**config.mk**
```make
export PLATFORM = asap7
export DESIGN_NAME = seg7_anim_multi_flat
export DESIGN_NICKNAME = d
export VERILOG_FILES = /design/src/rtl/seg7_anim_multi_if.sv /design/src/rtl/seg7_anim_multi.sv /design/src/flat_wrapper.sv
export SDC_FILE = /design/constraint.sdc
export NUM_CORES = 1
export LEC_CHECK = 0
export BUFFER_PORTS_ARGS = -buffer_cell BUFx2_ASAP7_75t_R
export CAP_MARGIN = 15
export CORE_MARGIN = 1.2
export CORE_UTILIZATION = 45
export CORNER = WC
export DETAILED_ROUTE_END_ITERATION = 6
export MAX_ROUTING_LAYER = M5
export PLACE_DENSITY = 0.6
export SYNTH_ARGS = -nofsm -noshare
export SYNTH_HDL_FRONTEND = slang
export SYNTH_SLANG_ARGS = --single-unit
export TNS_END_PERCENT = 100
```
**constraint.sdc**
```tcl
# times in ps, capacitances in fF
create_clock -name clk -period 840 [get_ports clk]
set_clock_uncertainty 10 [all_clocks]
set_input_delay 210 -clock clk [delete_from_list [all_inputs] [get_ports clk]]
set_output_delay 210 -clock clk [all_outputs]
set_load 1 [all_outputs]
```
**src/rtl/seg7_anim_multi_if.sv**
```systemverilog
// seg7_anim_multi_if: character handshake into the animated display.
// Carries a raw segment pattern and its apply mode.
interface seg7_anim_multi_if;
  logic       in_valid;
  logic       in_ready;
  logic [6:0] in_seg;
  logic       in_mode;

  modport master (
    output in_valid,
    output in_seg,
    output in_mode,
    input  in_ready
  );

  modport slave (
    input  in_valid,
    input  in_seg,
    input  in_mode,
    output in_ready
  );
endinterface

```
**src/rtl/seg7_anim_multi.sv**
```systemverilog
// seg7_anim_multi: FIFO-fed multi-digit 7-segment display with
// segment-by-segment wipe animation and multiplexed digit scan.
module seg7_anim_multi #(
  parameter int DIGITS     = 4,
  parameter int FIFO_DEPTH = 4,
  parameter int FRAME_DIV  = 200000,
  parameter int SCAN_DIV   = 1000
) (
  input  logic              clk,
  input  logic              rst_n,
  input  logic              ena,
  seg7_anim_multi_if.slave  in_if,
  input  logic              clr,
  output logic [6:0]        seg_out,
  output logic [DIGITS-1:0] dig_sel,
  output logic              busy
);

  localparam int DW = $clog2(DIGITS);
  localparam int PW = $clog2(FIFO_DEPTH);
  localparam int CW = PW + 1;
  localparam int FW = $clog2(FRAME_DIV);
  localparam int SW = (SCAN_DIV > 1) ? $clog2(SCAN_DIV) : 1;

  localparam logic [DW-1:0] D_LAST = DW'(DIGITS - 1);
  localparam logic [FW-1:0] F_LAST = FW'(FRAME_DIV - 1);
  localparam logic [SW-1:0] S_LAST = SW'(SCAN_DIV - 1);
  localparam logic [CW-1:0] C_FULL = CW'(FIFO_DEPTH);

  typedef enum logic {
    IDLE,
    ANIM
  } state_t;

  state_t state_q, state_d;

  logic [7:0] fifo_q [FIFO_DEPTH];
  logic [PW-1:0] wp_q, wp_d;
  logic [PW-1:0] rp_q, rp_d;
  logic [CW-1:0] cnt_q, cnt_d;

  logic [DIGITS-1:0][6:0] tgt_q, tgt_d;
  logic [DIGITS-1:0][6:0] disp_q, disp_d;
  logic [DW-1:0] cursor_q, cursor_d;
  logic [2:0]    step_q, step_d;

  logic [FW-1:0] fcnt_q, fcnt_d;
  logic [SW-1:0] scnt_q, scnt_d;
  logic [DW-1:0] idx_q, idx_d;
  logic [6:0]    seg_q, seg_d;

  logic full;
  logic empty;
  logic push;
  logic pop;
  logic tick;
  logic [7:0] head;

  assign full  = (cnt_q == C_FULL);
  assign empty = (cnt_q == '0);
  assign in_if.in_ready = !full && !clr;
  assign push  = in_if.in_valid && in_if.in_ready;
  assign pop   = (state_q == IDLE) && !empty && !clr;
  assign head  = fifo_q[rp_q];
  assign tick  = ena && (fcnt_q == F_LAST);

  assign busy    = (state_q == ANIM);
  assign seg_out = seg_q;
  assign dig_sel = {{(DIGITS-1){1'b0}}, 1'b1} << idx_q;

  // Frame and scan dividers; both freeze while ena is low.
  always_comb begin
    fcnt_d = fcnt_q;
    scnt_d = scnt_q;
    idx_d  = idx_q;
    if (ena) begin
      fcnt_d = tick ? '0 : fcnt_q + 1'b1;
      if (scnt_q == S_LAST) begin
        scnt_d = '0;
        idx_d  = (idx_q == D_LAST) ? '0 : idx_q + 1'b1;
      end else begin
        scnt_d = scnt_q + 1'b1;
      end
    end
  end

  // FIFO pointers and occupancy; clear flushes everything.
  always_comb begin
    wp_d  = wp_q;
    rp_d  = rp_q;
    cnt_d = cnt_q;
    if (clr) begin
      wp_d  = '0;
      rp_d  = '0;
      cnt_d = '0;
    end else begin
      if (push) wp_d = wp_q + 1'b1;
      if (pop)  rp_d = rp_q + 1'b1;
      unique case ({push, pop})
        2'b10:   cnt_d = cnt_q + 1'b1;
        2'b01:   cnt_d = cnt_q - 1'b1;
        default: cnt_d = cnt_q;
      endcase
    end
  end

  // Pop into the target array, then wipe disp toward tgt one segment per frame.
  always_comb begin
    state_d  = state_q;
    tgt_d    = tgt_q;
    disp_d   = disp_q;
    cursor_d = cursor_q;
    step_d   = step_q;
    if (clr) begin
      tgt_d    = '0;
      cursor_d = '0;
      step_d   = '0;
      state_d  = ANIM;
    end else begin
      unique case (state_q)
        IDLE: begin
          if (!empty) begin
            step_d  = '0;
            state_d = ANIM;
            if (head[7]) begin
              tgt_d[cursor_q] = head[6:0];
              cursor_d = (cursor_q == D_LAST) ? '0 : cursor_q + 1'b1;
            end else begin
              for (int d = 1; d < DIGITS; d++) begin
                tgt_d[d] = tgt_q[d-1];
              end
              tgt_d[0] = head[6:0];
            end
          end
        end
        ANIM: begin
          if (tick) begin
            for (int d = 0; d < DIGITS; d++) begin
              disp_d[d][step_q] = tgt_q[d][step_q];
            end
            step_d = step_q + 1'b1;
            if (step_q == 3'd6) state_d = IDLE;
          end
        end
        default: state_d = IDLE;
      endcase
    end
  end

  // Segment register follows next-state disp/idx so it lines up with dig_sel.
  always_comb begin
    seg_d = disp_d[idx_d];
  end

  // FIFO storage needs no reset; occupancy gates every read.
  always_ff @(posedge clk) begin
    if (push) fifo_q[wp_q] <= {in_if.in_mode, in_if.in_seg};
  end

  // State register.
  always_ff @(posedge clk or negedge rst_n) begin
    if (!rst_n) begin
      state_q  <= IDLE;
      wp_q     <= '0;
      rp_q     <= '0;
      cnt_q    <= '0;
      tgt_q    <= '0;
      disp_q   <= '0;
      cursor_q <= '0;
      step_q   <= '0;
      fcnt_q   <= '0;
      scnt_q   <= '0;
      idx_q    <= '0;
      seg_q    <= '0;
    end else begin
      state_q  <= state_d;
      wp_q     <= wp_d;
      rp_q     <= rp_d;
      cnt_q    <= cnt_d;
      tgt_q    <= tgt_d;
      disp_q   <= disp_d;
      cursor_q <= cursor_d;
      step_q   <= step_d;
      fcnt_q   <= fcnt_d;
      scnt_q   <= scnt_d;
      idx_q    <= idx_d;
      seg_q    <= seg_d;
    end
  end

endmodule
```
**src/flat_wrapper.sv**
```systemverilog
// flat-port wrapper written by rule: the top's interface ports become plain ports
module seg7_anim_multi_flat 
#(
  parameter int DIGITS     = 4,
  parameter int FIFO_DEPTH = 4,
  parameter int FRAME_DIV  = 200000,
  parameter int SCAN_DIV   = 1000
)
  (clk, rst_n, ena, clr, seg_out, dig_sel, busy, in_if_in_valid, in_if_in_seg, in_if_in_mode, in_if_in_ready);
  seg7_anim_multi_if in_if_i ();
  input  logic clk;
  input  logic rst_n;
  input  logic ena;
  input  logic clr;
  output logic [6:0] seg_out;
  output logic [DIGITS-1:0] dig_sel;
  output logic busy;
  input wire logic [$bits(in_if_i.in_valid)-1:0] in_if_in_valid;
  input wire logic [$bits(in_if_i.in_seg)-1:0] in_if_in_seg;
  input wire logic [$bits(in_if_i.in_mode)-1:0] in_if_in_mode;
  output wire logic [$bits(in_if_i.in_ready)-1:0] in_if_in_ready;
  assign in_if_i.in_valid = in_if_in_valid;
  assign in_if_i.in_seg = in_if_in_seg;
  assign in_if_i.in_mode = in_if_in_mode;
  assign in_if_in_ready = in_if_i.in_ready;
  seg7_anim_multi #(.DIGITS(DIGITS), .FIFO_DEPTH(FIFO_DEPTH), .FRAME_DIV(FRAME_DIV), .SCAN_DIV(SCAN_DIV)) u_core (.clk(clk), .rst_n(rst_n), .ena(ena), .in_if(in_if_i), .clr(clr), .seg_out(seg_out), .dig_sel(dig_sel), .busy(busy));
endmodule
```
==> results of run 1 <==
-- stage by stage --
stage	util, %	total power [mW]	instances	instance area (um2)
after detailed placement	49.5	0.271	945	111
after CTS	52.7	0.444	977	118
after global placement	49.5	0.270	945	111
after global routing	52.7	0.457	977	118
after floorplan	-	0.259	841	108
final	52.7	0.443	977	118
-- synth_stat cells, types with 2 or more instances --
cell type / count / area share, %
AND3x1: 22 / 1.9
INVx1: 75 / 3.2
OR3x1: 17 / 1.4
AO22x1: 8 / 1.0
XOR2x2: 11 / 1.7
XNOR2x2: 11 / 1.7
AO21x2: 2 / 0.20
OA21x2: 39 / 3.8
NAND2x1: 62 / 5.2
AO21x1: 91 / 7.7
AO32x1: 23 / 2.6
OR4x1: 8 / 0.79
AND5x1: 9 / 1.0
OA211x2: 21 / 2.4
AOI21x1: 4 / 0.45
NOR2x1: 90 / 7.6
OA222x2: 2 / 0.34
BUFx3: 3 / 0.25
DFFHQNx1: 32 / 9.0
OR2x2: 12 / 1.0
AO221x1: 8 / 1.1
AND2x2: 24 / 2.0
BUFx2: 33 / 2.3
OAI21x1: 7 / 0.79
INVx2: 2 / 0.11
DFFASRHQNx1: 106 / 39
OR5x1: 10 / 1.1
-- flip-flops by register name, indices dropped and copies added, names as in the netlist --
name,cells
u_core.busy,1
u_core.idx_q,2
u_core.cnt_q,3
u_core.rp_q,2
u_core.seg_out,7
u_core.fifo_q,32
u_core.fcnt_q,18
u_core.scnt_q,10
u_core.cursor_q,2
u_core.disp_q,28
u_core.tgt_q,28
u_core.step_q,3
u_core.wp_q,2
-- cells by family after synthesis --
kind of cell / after synthesis / share of synthesized area (%)
simple gates: 255 / 22.2
compound gates: 207 / 20.8
flops: 138 / 47.8
buf+inv: 113 / 5.85
xor+xnor: 22 / 3.40
other cells: 1 / 0.0422
-- routing by layer --
layer | part of all wire, % | global-route usage [%] | up-vias
M1 | - | - | 2656
M2 | 41 | 18.2 | 3951
M3 | 51 | 16.4 | 313
M4 | 5.9 | 1.84 | 39
M5 | 2.0 | 1.86 | 0
M6 | 0 | - | 0
M7 | 0 | - | -
-- cell type report --
type / count / area, um2 / share of cell area (%)
flip-flops and latches: 138 / 49.5 / 41.8
multi-input cells: 484 / 48.1 / 40.6
clock buffers: 20 / 4.68 / 3.96
tie cells: 106 / 4.64 / 3.92
inverters: 77 / 3.40 / 2.87
well taps: 110 / 3.21 / 2.71
clock inverters: 12 / 2.55 / 2.16
repair buffers: 30 / 2.27 / 1.92
-- cell usage in the layout (no fill, tap or decap), drive strengths merged, types with 12 or more instances in the layout --
master | Yosys | routed
DFFASRHQN | 106 | 106
TIEHI | 1 | 106
AO21 | 93 | 93
NOR2 | 90 | 90
INV | 77 | 83
NAND2 | 62 | 62
BUF | 36 | 50
OA21 | 39 | 39
DFFHQN | 32 | 32
AND2 | 24 | 24
AO32 | 23 | 23
AND3 | 22 | 22
OA211 | 21 | 21
OR3 | 17 | 17
OR2 | 12 | 12
-- worst reg2reg max path: stages (launching register included) --
cell	delay, ps
DFFASRHQNx1	147
INVx1	98
AND3x1	72
AND5x1	109
NOR2x1	34
AO21x2	45
AO22x1	39
AO221x1	48
-- worst paths after layout --
path / end / cells past startpoint / slack (ps) / from
hold reg to reg: u_core.disp_q[1]$_DFF_PN0_ / 2 / 87 / u_core.disp_q[1]$_DFF_PN0_
min in group asynchronous: u_core.seg_out[5]$_DFF_PN0_ / 1 / 126 / rst_n
max in group asynchronous: u_core.busy$_DFF_PN0_ / 2 / 502 / rst_n
setup / recovery: busy / 2 / 218 / u_core.busy$_DFF_PN0_
hold / removal: u_core.disp_q[1]$_DFF_PN0_ / 2 / 87 / u_core.disp_q[1]$_DFF_PN0_
setup reg to reg: u_core.seg_out[6]$_DFF_PN0_ / 7 / 223 / u_core.step_q[1]$_DFFE_PN0P_
-- power by group --
group	internal, mW	switching, mW	leakage [nW]
Sequential	0.163	0.0238	350
Clock	0.102	0.0721	123
Combinational	0.0446	0.0363	701
==> results.json, run 1 <==
{
  "status": "complete, no violations",
  "setup_viol": 0,
  "cts-resized-gates": 0,
  "drc": 0,
  "powerDensity_mw_per_mm2": 3740,
  "wl_m3_um": 998,
  "crit_family": "flip-flops",
  "whs_ps": 87.0,
  "cts.sinks": 138,
  "max_cap_violations": 0,
  "drtIter0Drc": 173,
  "dr_total_vias": 6959,
  "io_pins": 26,
  "cts.htree.levels": 4,
  "async_flop_share_pct": 76.8,
  "syn_area_um2": 104,
  "cts_tree": "built",
  "layout.nets": 867,
  "setup_ws_ps": 218,
  "leakage_nw": 1170,
  "die_h_um": 17.6,
  "end_kind": "output pin",
  "viasPerCell": 7.12,
  "grt.overflow.total": 0,
  "wl_m2_um": 793,
  "cts_setup_buffers": 0,
  "grt_pass1_vias": 6308,
  "dieArea_um2": 309,
  "worstPathRequired_ps": 620,
  "worst_slew_pin_slew_ps": 254,
  "path_class": "flop to output pin",
  "antennaDiodeCount": 0,
  "clkLatencyLatePin_ps": 129,
  "synth-main-ff-cell": "DFFASRHQNx1",
  "gp_congestion": 0.603,
  "area_delta_synth_final_pct": 14.1,
  "fmax_ghz": 1.61,
  "synth-seq-cells": 138,
  "antenna_left": 0,
  "holdBufCountCts": 0,
  "drive_above_1_share_pct": 21.6,
  "critPathMaxFanout": 13,
  "drv_slew": 0,
  "cp_data_arrival_time_ps": 402,
  "grt_max_degree": 68,
  "cts_root_buf": "BUFx4",
  "io_buffers": 25,
  "clock_path_buffers": 2,
  "dr.pass1.iters": 4,
  "hold_viol_final": 0,
  "wl_um": 1950,
  "initial_utilization_pct": 46.2,
  "clk_pin_slew_ps": 24,
  "min_path_type": "flop to flop",
  "die_w_um": 17.6,
  "avgRoutedWirePerCell_um": 1.99,
  "cts_buffers": 17,
  "path_cells": "INVx1 > BUFx2",
  "fin_crit_ps": 622,
  "syn_inst": 736,
  "ys_warn_count": 1,
  "seq_area_frac_synth_pct": 47.8,
  "cp-start-kind": "flop",
  "avgSynthCellArea_um2": 0.141,
  "max-slew-margin-rel_pct": 20.7,
  "grt_pass1_wl_um": 3130,
  "vdd_drop_max_mv": 1.78,
  "rsz0062_at_grt": "false",
  "synthDistinctLibCells": 31,
  "rows": 55,
  "dp_hpwl_um": 1350,
  "min_period_over_period_pct": 74.0,
  "track_usage_pct": 10.2,
  "wl_m4_um": 114,
  "crit_path_max_incr_delay_ps": 158,
  "coreArea_um2": 225,
  "slowest_stage": "DFFASRHQNx1",
  "fillers": 1134,
  "pre_cts_ws_ps": 140,
  "fin_setup_tns_ps": 0,
  "path_buf_inv": 2
}
Power figures use the tool's default switching activity.
==> run 2, diff against run 1 <==
clock period = 580 ps   (was 840 ps; I/O delays follow)
==> results.json, run 2 (synthesized netlist as in run 1, its figures left out) <==
{
  "grt_max_degree": 45,
  "grt_pass1_wl_um": 3250,
  "powerDensity_mw_per_mm2": 5390,
  "final_cell_mix": "DFFASRHQNx1, TIEHIx1, AO21x1",
  "slowest_stage": "DFFASRHQNx1",
  "min_period_over_period_pct": 96.5,
  "path_cells": "INVx1 > AND3x1 > AND5x1 > BUFx3 > NAND2x1 > OA21x2 > AO22x1 > AO221x1",
  "dp_hpwl_um": 1400,
  "dieArea_um2": 309,
  "initial_utilization_pct": 46.2,
  "grt_pass1_vias": 6624,
  "fin_crit_ps": 560,
  "cts_tree": "built",
  "cp_data_arrival_time_ps": 664,
  "drive_above_1_share_pct": 23.9,
  "min_path_type": "input pin to asynchronous set/reset pin",
  "grt.overflow.total": 0,
  "layout.nets": 894,
  "cts_root_buf": "BUFx4",
  "coreArea_um2": 225,
  "gp_congestion": 0.611,
  "max_cap_violations": 0,
  "largest_reg_flops": 32,
  "clkLatencyLatePin_ps": 128,
  "dr.pass1.iters": 4,
  "rsz0062_at_grt": "false",
  "drc": 0,
  "clk_pin_slew_ps": 25,
  "fmax_ghz": 1.79,
  "rows": 55,
  "path_class": "flop to flop",
  "path_buf_inv": 2,
  "crit_path_max_incr_delay_ps": 129,
  "drv_slew": 0,
  "vdd_drop_max_mv": 2.20,
  "hold_viol_final": 0,
  "die_w_um": 17.6,
  "clock_path_buffers": 2,
  "worst_slew_pin_slew_ps": 189,
  "critPathMaxFanout": 11,
  "wl_um": 2000,
  "holdBufCountCts": 0,
  "reg_top3": "u_core.fifo_q x32, u_core.disp_q x28, u_core.tgt_q x28",
  "antennaDiodeCount": 0,
  "leakage_nw": 1230,
  "io_pins": 26,
  "die_h_um": 17.6,
  "cts_setup_buffers": 0,
  "cts-resized-gates": 0,
  "area_delta_synth_final_pct": 15.8,
  "track_usage_pct": 10.6,
  "cts.sinks": 138,
  "crit_family": "simple AND/OR/NAND/NOR gates",
  "cts.htree.levels": 4,
  "end_kind": "flop",
  "fin_setup_tns_ps": 0,
  "fillers": 1184,
  "cts_buffers": 17,
  "worstPathRequired_ps": 684,
  "io_buffers": 25,
  "antenna_left": 0,
  "status": "complete, no violations",
  "top_register": "u_core.fifo_q",
  "dr_total_vias": 7119,
  "cp-start-kind": "flop",
  "drtIter0Drc": 191,
  "viasPerCell": 7.09,
  "whs_ps": 30.6,
  "avgRoutedWirePerCell_um": 2.00,
  "max-slew-margin-rel_pct": 40.9,
  "setup_viol": 0
}
==> run 2: cell count changes in the layout (fill, tap and decap cells not counted) <==
cell          delta
BUFx3            +7
INVx4            +1
INVx3            -1
CKINVDCx8        +1
CKINVDCx5p33     -2
INVx6            +2
BUFx2           +18
BUFx6f           +2
CKINVDCx6p67     -1
==> run 2: power breakdown <==
| part | total (mW) | internal (mW) | switching [mW] |
|---|---|---|---|
| sequential | 0.267 | 0.236 | 0.0313 |
| combinational | 0.126 | 0.0684 | 0.0572 |
| clock | 0.254 | 0.148 | 0.106 |
==> run 2: worst paths after layout <==
path	from	end	slack, ps	depth (start not counted)
min in group clk	in_if_in_seg[2]	u_core.fifo_q[0][2]$_DFFE_PP_	45	2
worst max register to register	u_core.step_q[1]$_DFFE_PN0P_	u_core.seg_out[6]$_DFF_PN0_	20	8
max in group asynchronous	rst_n	u_core.fcnt_q[17]$_DFFE_PN0P_	361	2
worst min-delay path	rst_n	u_core.seg_out[5]$_DFF_PN0_	31	1
worst max-delay path	u_core.step_q[1]$_DFFE_PN0P_	u_core.seg_out[6]$_DFF_PN0_	20	8
worst min register to register	u_core.disp_q[0]$_DFF_PN0_	u_core.disp_q[0]$_DFF_PN0_	88	2
==> run 2: layer usage <==
layer	vias up	wire [um]	global-route usage, %
M7	-	0	-
M5	0	35	1.84
M3	334	1050	17.3
M1	2710	-	-
M4	32	123	1.78
M2	4043	797	18.5
M6	0	0	-
==> run 2: worst register-to-register path: stages, from the launching register on <==
cell and delay [ps]:
DFFASRHQNx1 129, INVx1 85, AND3x1 73, AND5x1 73, BUFx3 45, NAND2x1 18, OA21x2 29, AO22x1 40
AO221x1 46
==> run 2: area by class of cell <==
| class | instances | area (um2) | share of cell area (%) |
|---|---|---|---|
| tie | 106 | 4.64 | 3.86 |
| tap | 110 | 3.21 | 2.67 |
| clock buffer | 20 | 4.68 | 3.90 |
| multi-input combinational | 484 | 48.1 | 40.0 |
| timing repair buffer | 57 | 4.49 | 3.74 |
| clock inverter | 12 | 2.13 | 1.77 |
| inverter | 77 | 3.40 | 2.83 |
| sequential | 138 | 49.5 | 41.2 |
==> run 2: through the flow <==
stage          utilization (%)  std cells  area, um2  setup slack (ps)  power, mW
3_3_place_gp              50.5        972        113              6.22      0.395
5_1_grt                   53.5       1004        120              2.63      0.669
6_report                  53.5       1004        120              20.1      0.648
2_1_floorplan                -        841        108              1.95      0.374
4_1_cts                   53.5       1004        120              20.7      0.651
3_5_place_dp              50.5        972        113              4.00      0.398
==> run 3, diff against run 2 <==
clock period = 521 ps   (was 580 ps; I/O delays follow)
==> results.json, run 3 (synthesized netlist as in run 1, its figures left out) <==
{
  "top_register": "u_core.fifo_q",
  "gp_congestion": 0.607,
  "hold_viol_final": 0,
  "reg_top3": "u_core.fifo_q x32, u_core.disp_q x28, u_core.tgt_q x28",
  "die_h_um": 17.6,
  "min_path_type": "input pin to flop",
  "worst_slew_pin_slew_ps": 209,
  "post-route-util_pct": 56.4,
  "rows": 55,
  "leakage_nw": 1380,
  "drc": 0,
  "die_w_um": 17.6,
  "rsz0062_at_grt": "true",
  "layout.nets": 969,
  "final_cell_area_um2": 127,
  "instances_no_fill": 1079,
  "cts_buffers": 17,
  "clk_pin_slew_ps": 25,
  "grt_max_degree": 54,
  "violations": "setup timing",
  "dpl.cell_count": 1033,
  "fmax_ghz": 1.91,
  "finalPower_mw": 0.747,
  "wl_m3_um": 1060,
  "max-slew-margin-rel_pct": 34.8,
  "dr.pass1.iters": 4,
  "whs_ps": 31.8,
  "dp_hpwl_um": 1470,
  "antennaDiodeCount": 0,
  "setup_viol": 2,
  "cts_root_buf": "BUFx4",
  "regArea_um2": 49.5,
  "placed_cell_area_um2": 118,
  "dr_total_vias": 7319,
  "antenna_left": 0,
  "cp-start-kind": "flop",
  "grt_pass1_vias": 6927,
  "path_class": "flop to flop",
  "vdd_drop_max_mv": 2.14,
  "wl_um": 2030,
  "fin_setup_tns_ps": -4.10,
  "min_period_over_period_pct": 101,
  "critPathMaxFanout": 7,
  "coreArea_um2": 225,
  "max_cap_violations": 0,
  "avgRoutedWirePerCell_um": 1.88,
  "pre_cts_ws_ps": -59.2,
  "wl_m2_um": 807,
  "io_pins": 26,
  "worstPathRequired_ps": 603,
  "cts.htree.levels": 4,
  "final_cell_mix": "BUFx2, DFFASRHQNx1, TIEHIx1",
  "cts_tree": "built",
  "fillers": 1195,
  "multi_input_area_um2": 48.7,
  "layout_commonest_cell": "BUFx2",
  "initial_utilization_pct": 46.2,
  "drive_above_1_share_pct": 30.3,
  "wl_m4_um": 123,
  "grt_pass1_wl_um": 3300,
  "setup_ws_ps": -3.76,
  "drtIter0Drc": 184,
  "drv_slew": 0,
  "dieArea_um2": 309,
  "end_kind": "flop",
  "cp_data_arrival_time_ps": 607,
  "viasPerCell": 6.78,
  "clkLatencyLatePin_ps": 126,
  "r2r_slack_ps": -4,
  "powerDensity_mw_per_mm2": 5900,
  "largest_reg_flops": 32,
  "track_usage_pct": 10.7,
  "clock_path_buffers": 2,
  "io_buffers": 25,
  "area_delta_synth_final_pct": 22.2,
  "fin_crit_ps": 525,
  "grt.overflow.total": 0,
  "cts.sinks": 138,
  "status": "finished with violations"
}
==> run 3: cell types whose count changed in the layout (fill, tap and decap cells not counted), sizes merged <==
cell,delta
INV,-2
BUF,+79
CKINVDC,-2
==> run 3: worst paths after layout <==
check / start / to / cells past startpoint
setup / recovery: u_core.fcnt_q[11]$_DFFE_PN0P_ / u_core.seg_out[0]$_DFF_PN0_ / 7
hold / removal: in_if_in_seg[4] / u_core.fifo_q[0][4]$_DFFE_PP_ / 2
setup reg to reg: u_core.fcnt_q[11]$_DFFE_PN0P_ / u_core.seg_out[0]$_DFF_PN0_ / 7
hold reg to reg: u_core.disp_q[3]$_DFF_PN0_ / u_core.disp_q[3]$_DFF_PN0_ / 2
max in group asynchronous: rst_n / u_core.busy$_DFF_PN0_ / 2
min in group asynchronous: rst_n / u_core.seg_out[1]$_DFF_PN0_ / 1
==> run 3: timing repair <==
item,CTS,global route
endpoints found under the setup margin,4,17
resized for setup,1,7
hold buffers,0,0
pin swaps,3,8
setup buffers,1,13
hold endpoints to repair,0,0
gates cloned,0,0
==> run 3: power by group <==
group / internal [mW] / total, mW / switching [mW] / leakage, nW
clock: 0.191 / 0.297 / 0.106 / 133
sequential: 0.262 / 0.295 / 0.0323 / 350
combinational: 0.0848 / 0.155 / 0.0695 / 892
==> run 3: per-layer routing <==
metal | global-route usage [%] | vias to the layer above | part of all wire (%)
M1 | - | 2860 | -
M2 | 18.7 | 4115 | 40
M3 | 17.3 | 311 | 52
M4 | 2.10 | 33 | 6.1
M5 | 1.79 | 0 | 1.7
M6 | - | 0 | 0
M7 | - | - | 0
==> run 3: worst max-delay path, cell delays in order, from the launching register on <==
cell and delay [ps]:
DFFASRHQNx1 107, OR2x2 47, OR5x1 98, OR5x1 100, BUFx3 40, NAND2x1 15, OA21x2 36, AO221x1 37
==> run 3: layout make-up <==
class	instances	area share (%)
sequential	138	39.1
multi-input combinational	484	38.4
timing repair buffer	132	8.09
clock buffer	24	4.51
tie	106	3.66
inverter	77	2.98
tap	110	2.53
clock inverter	8	0.736
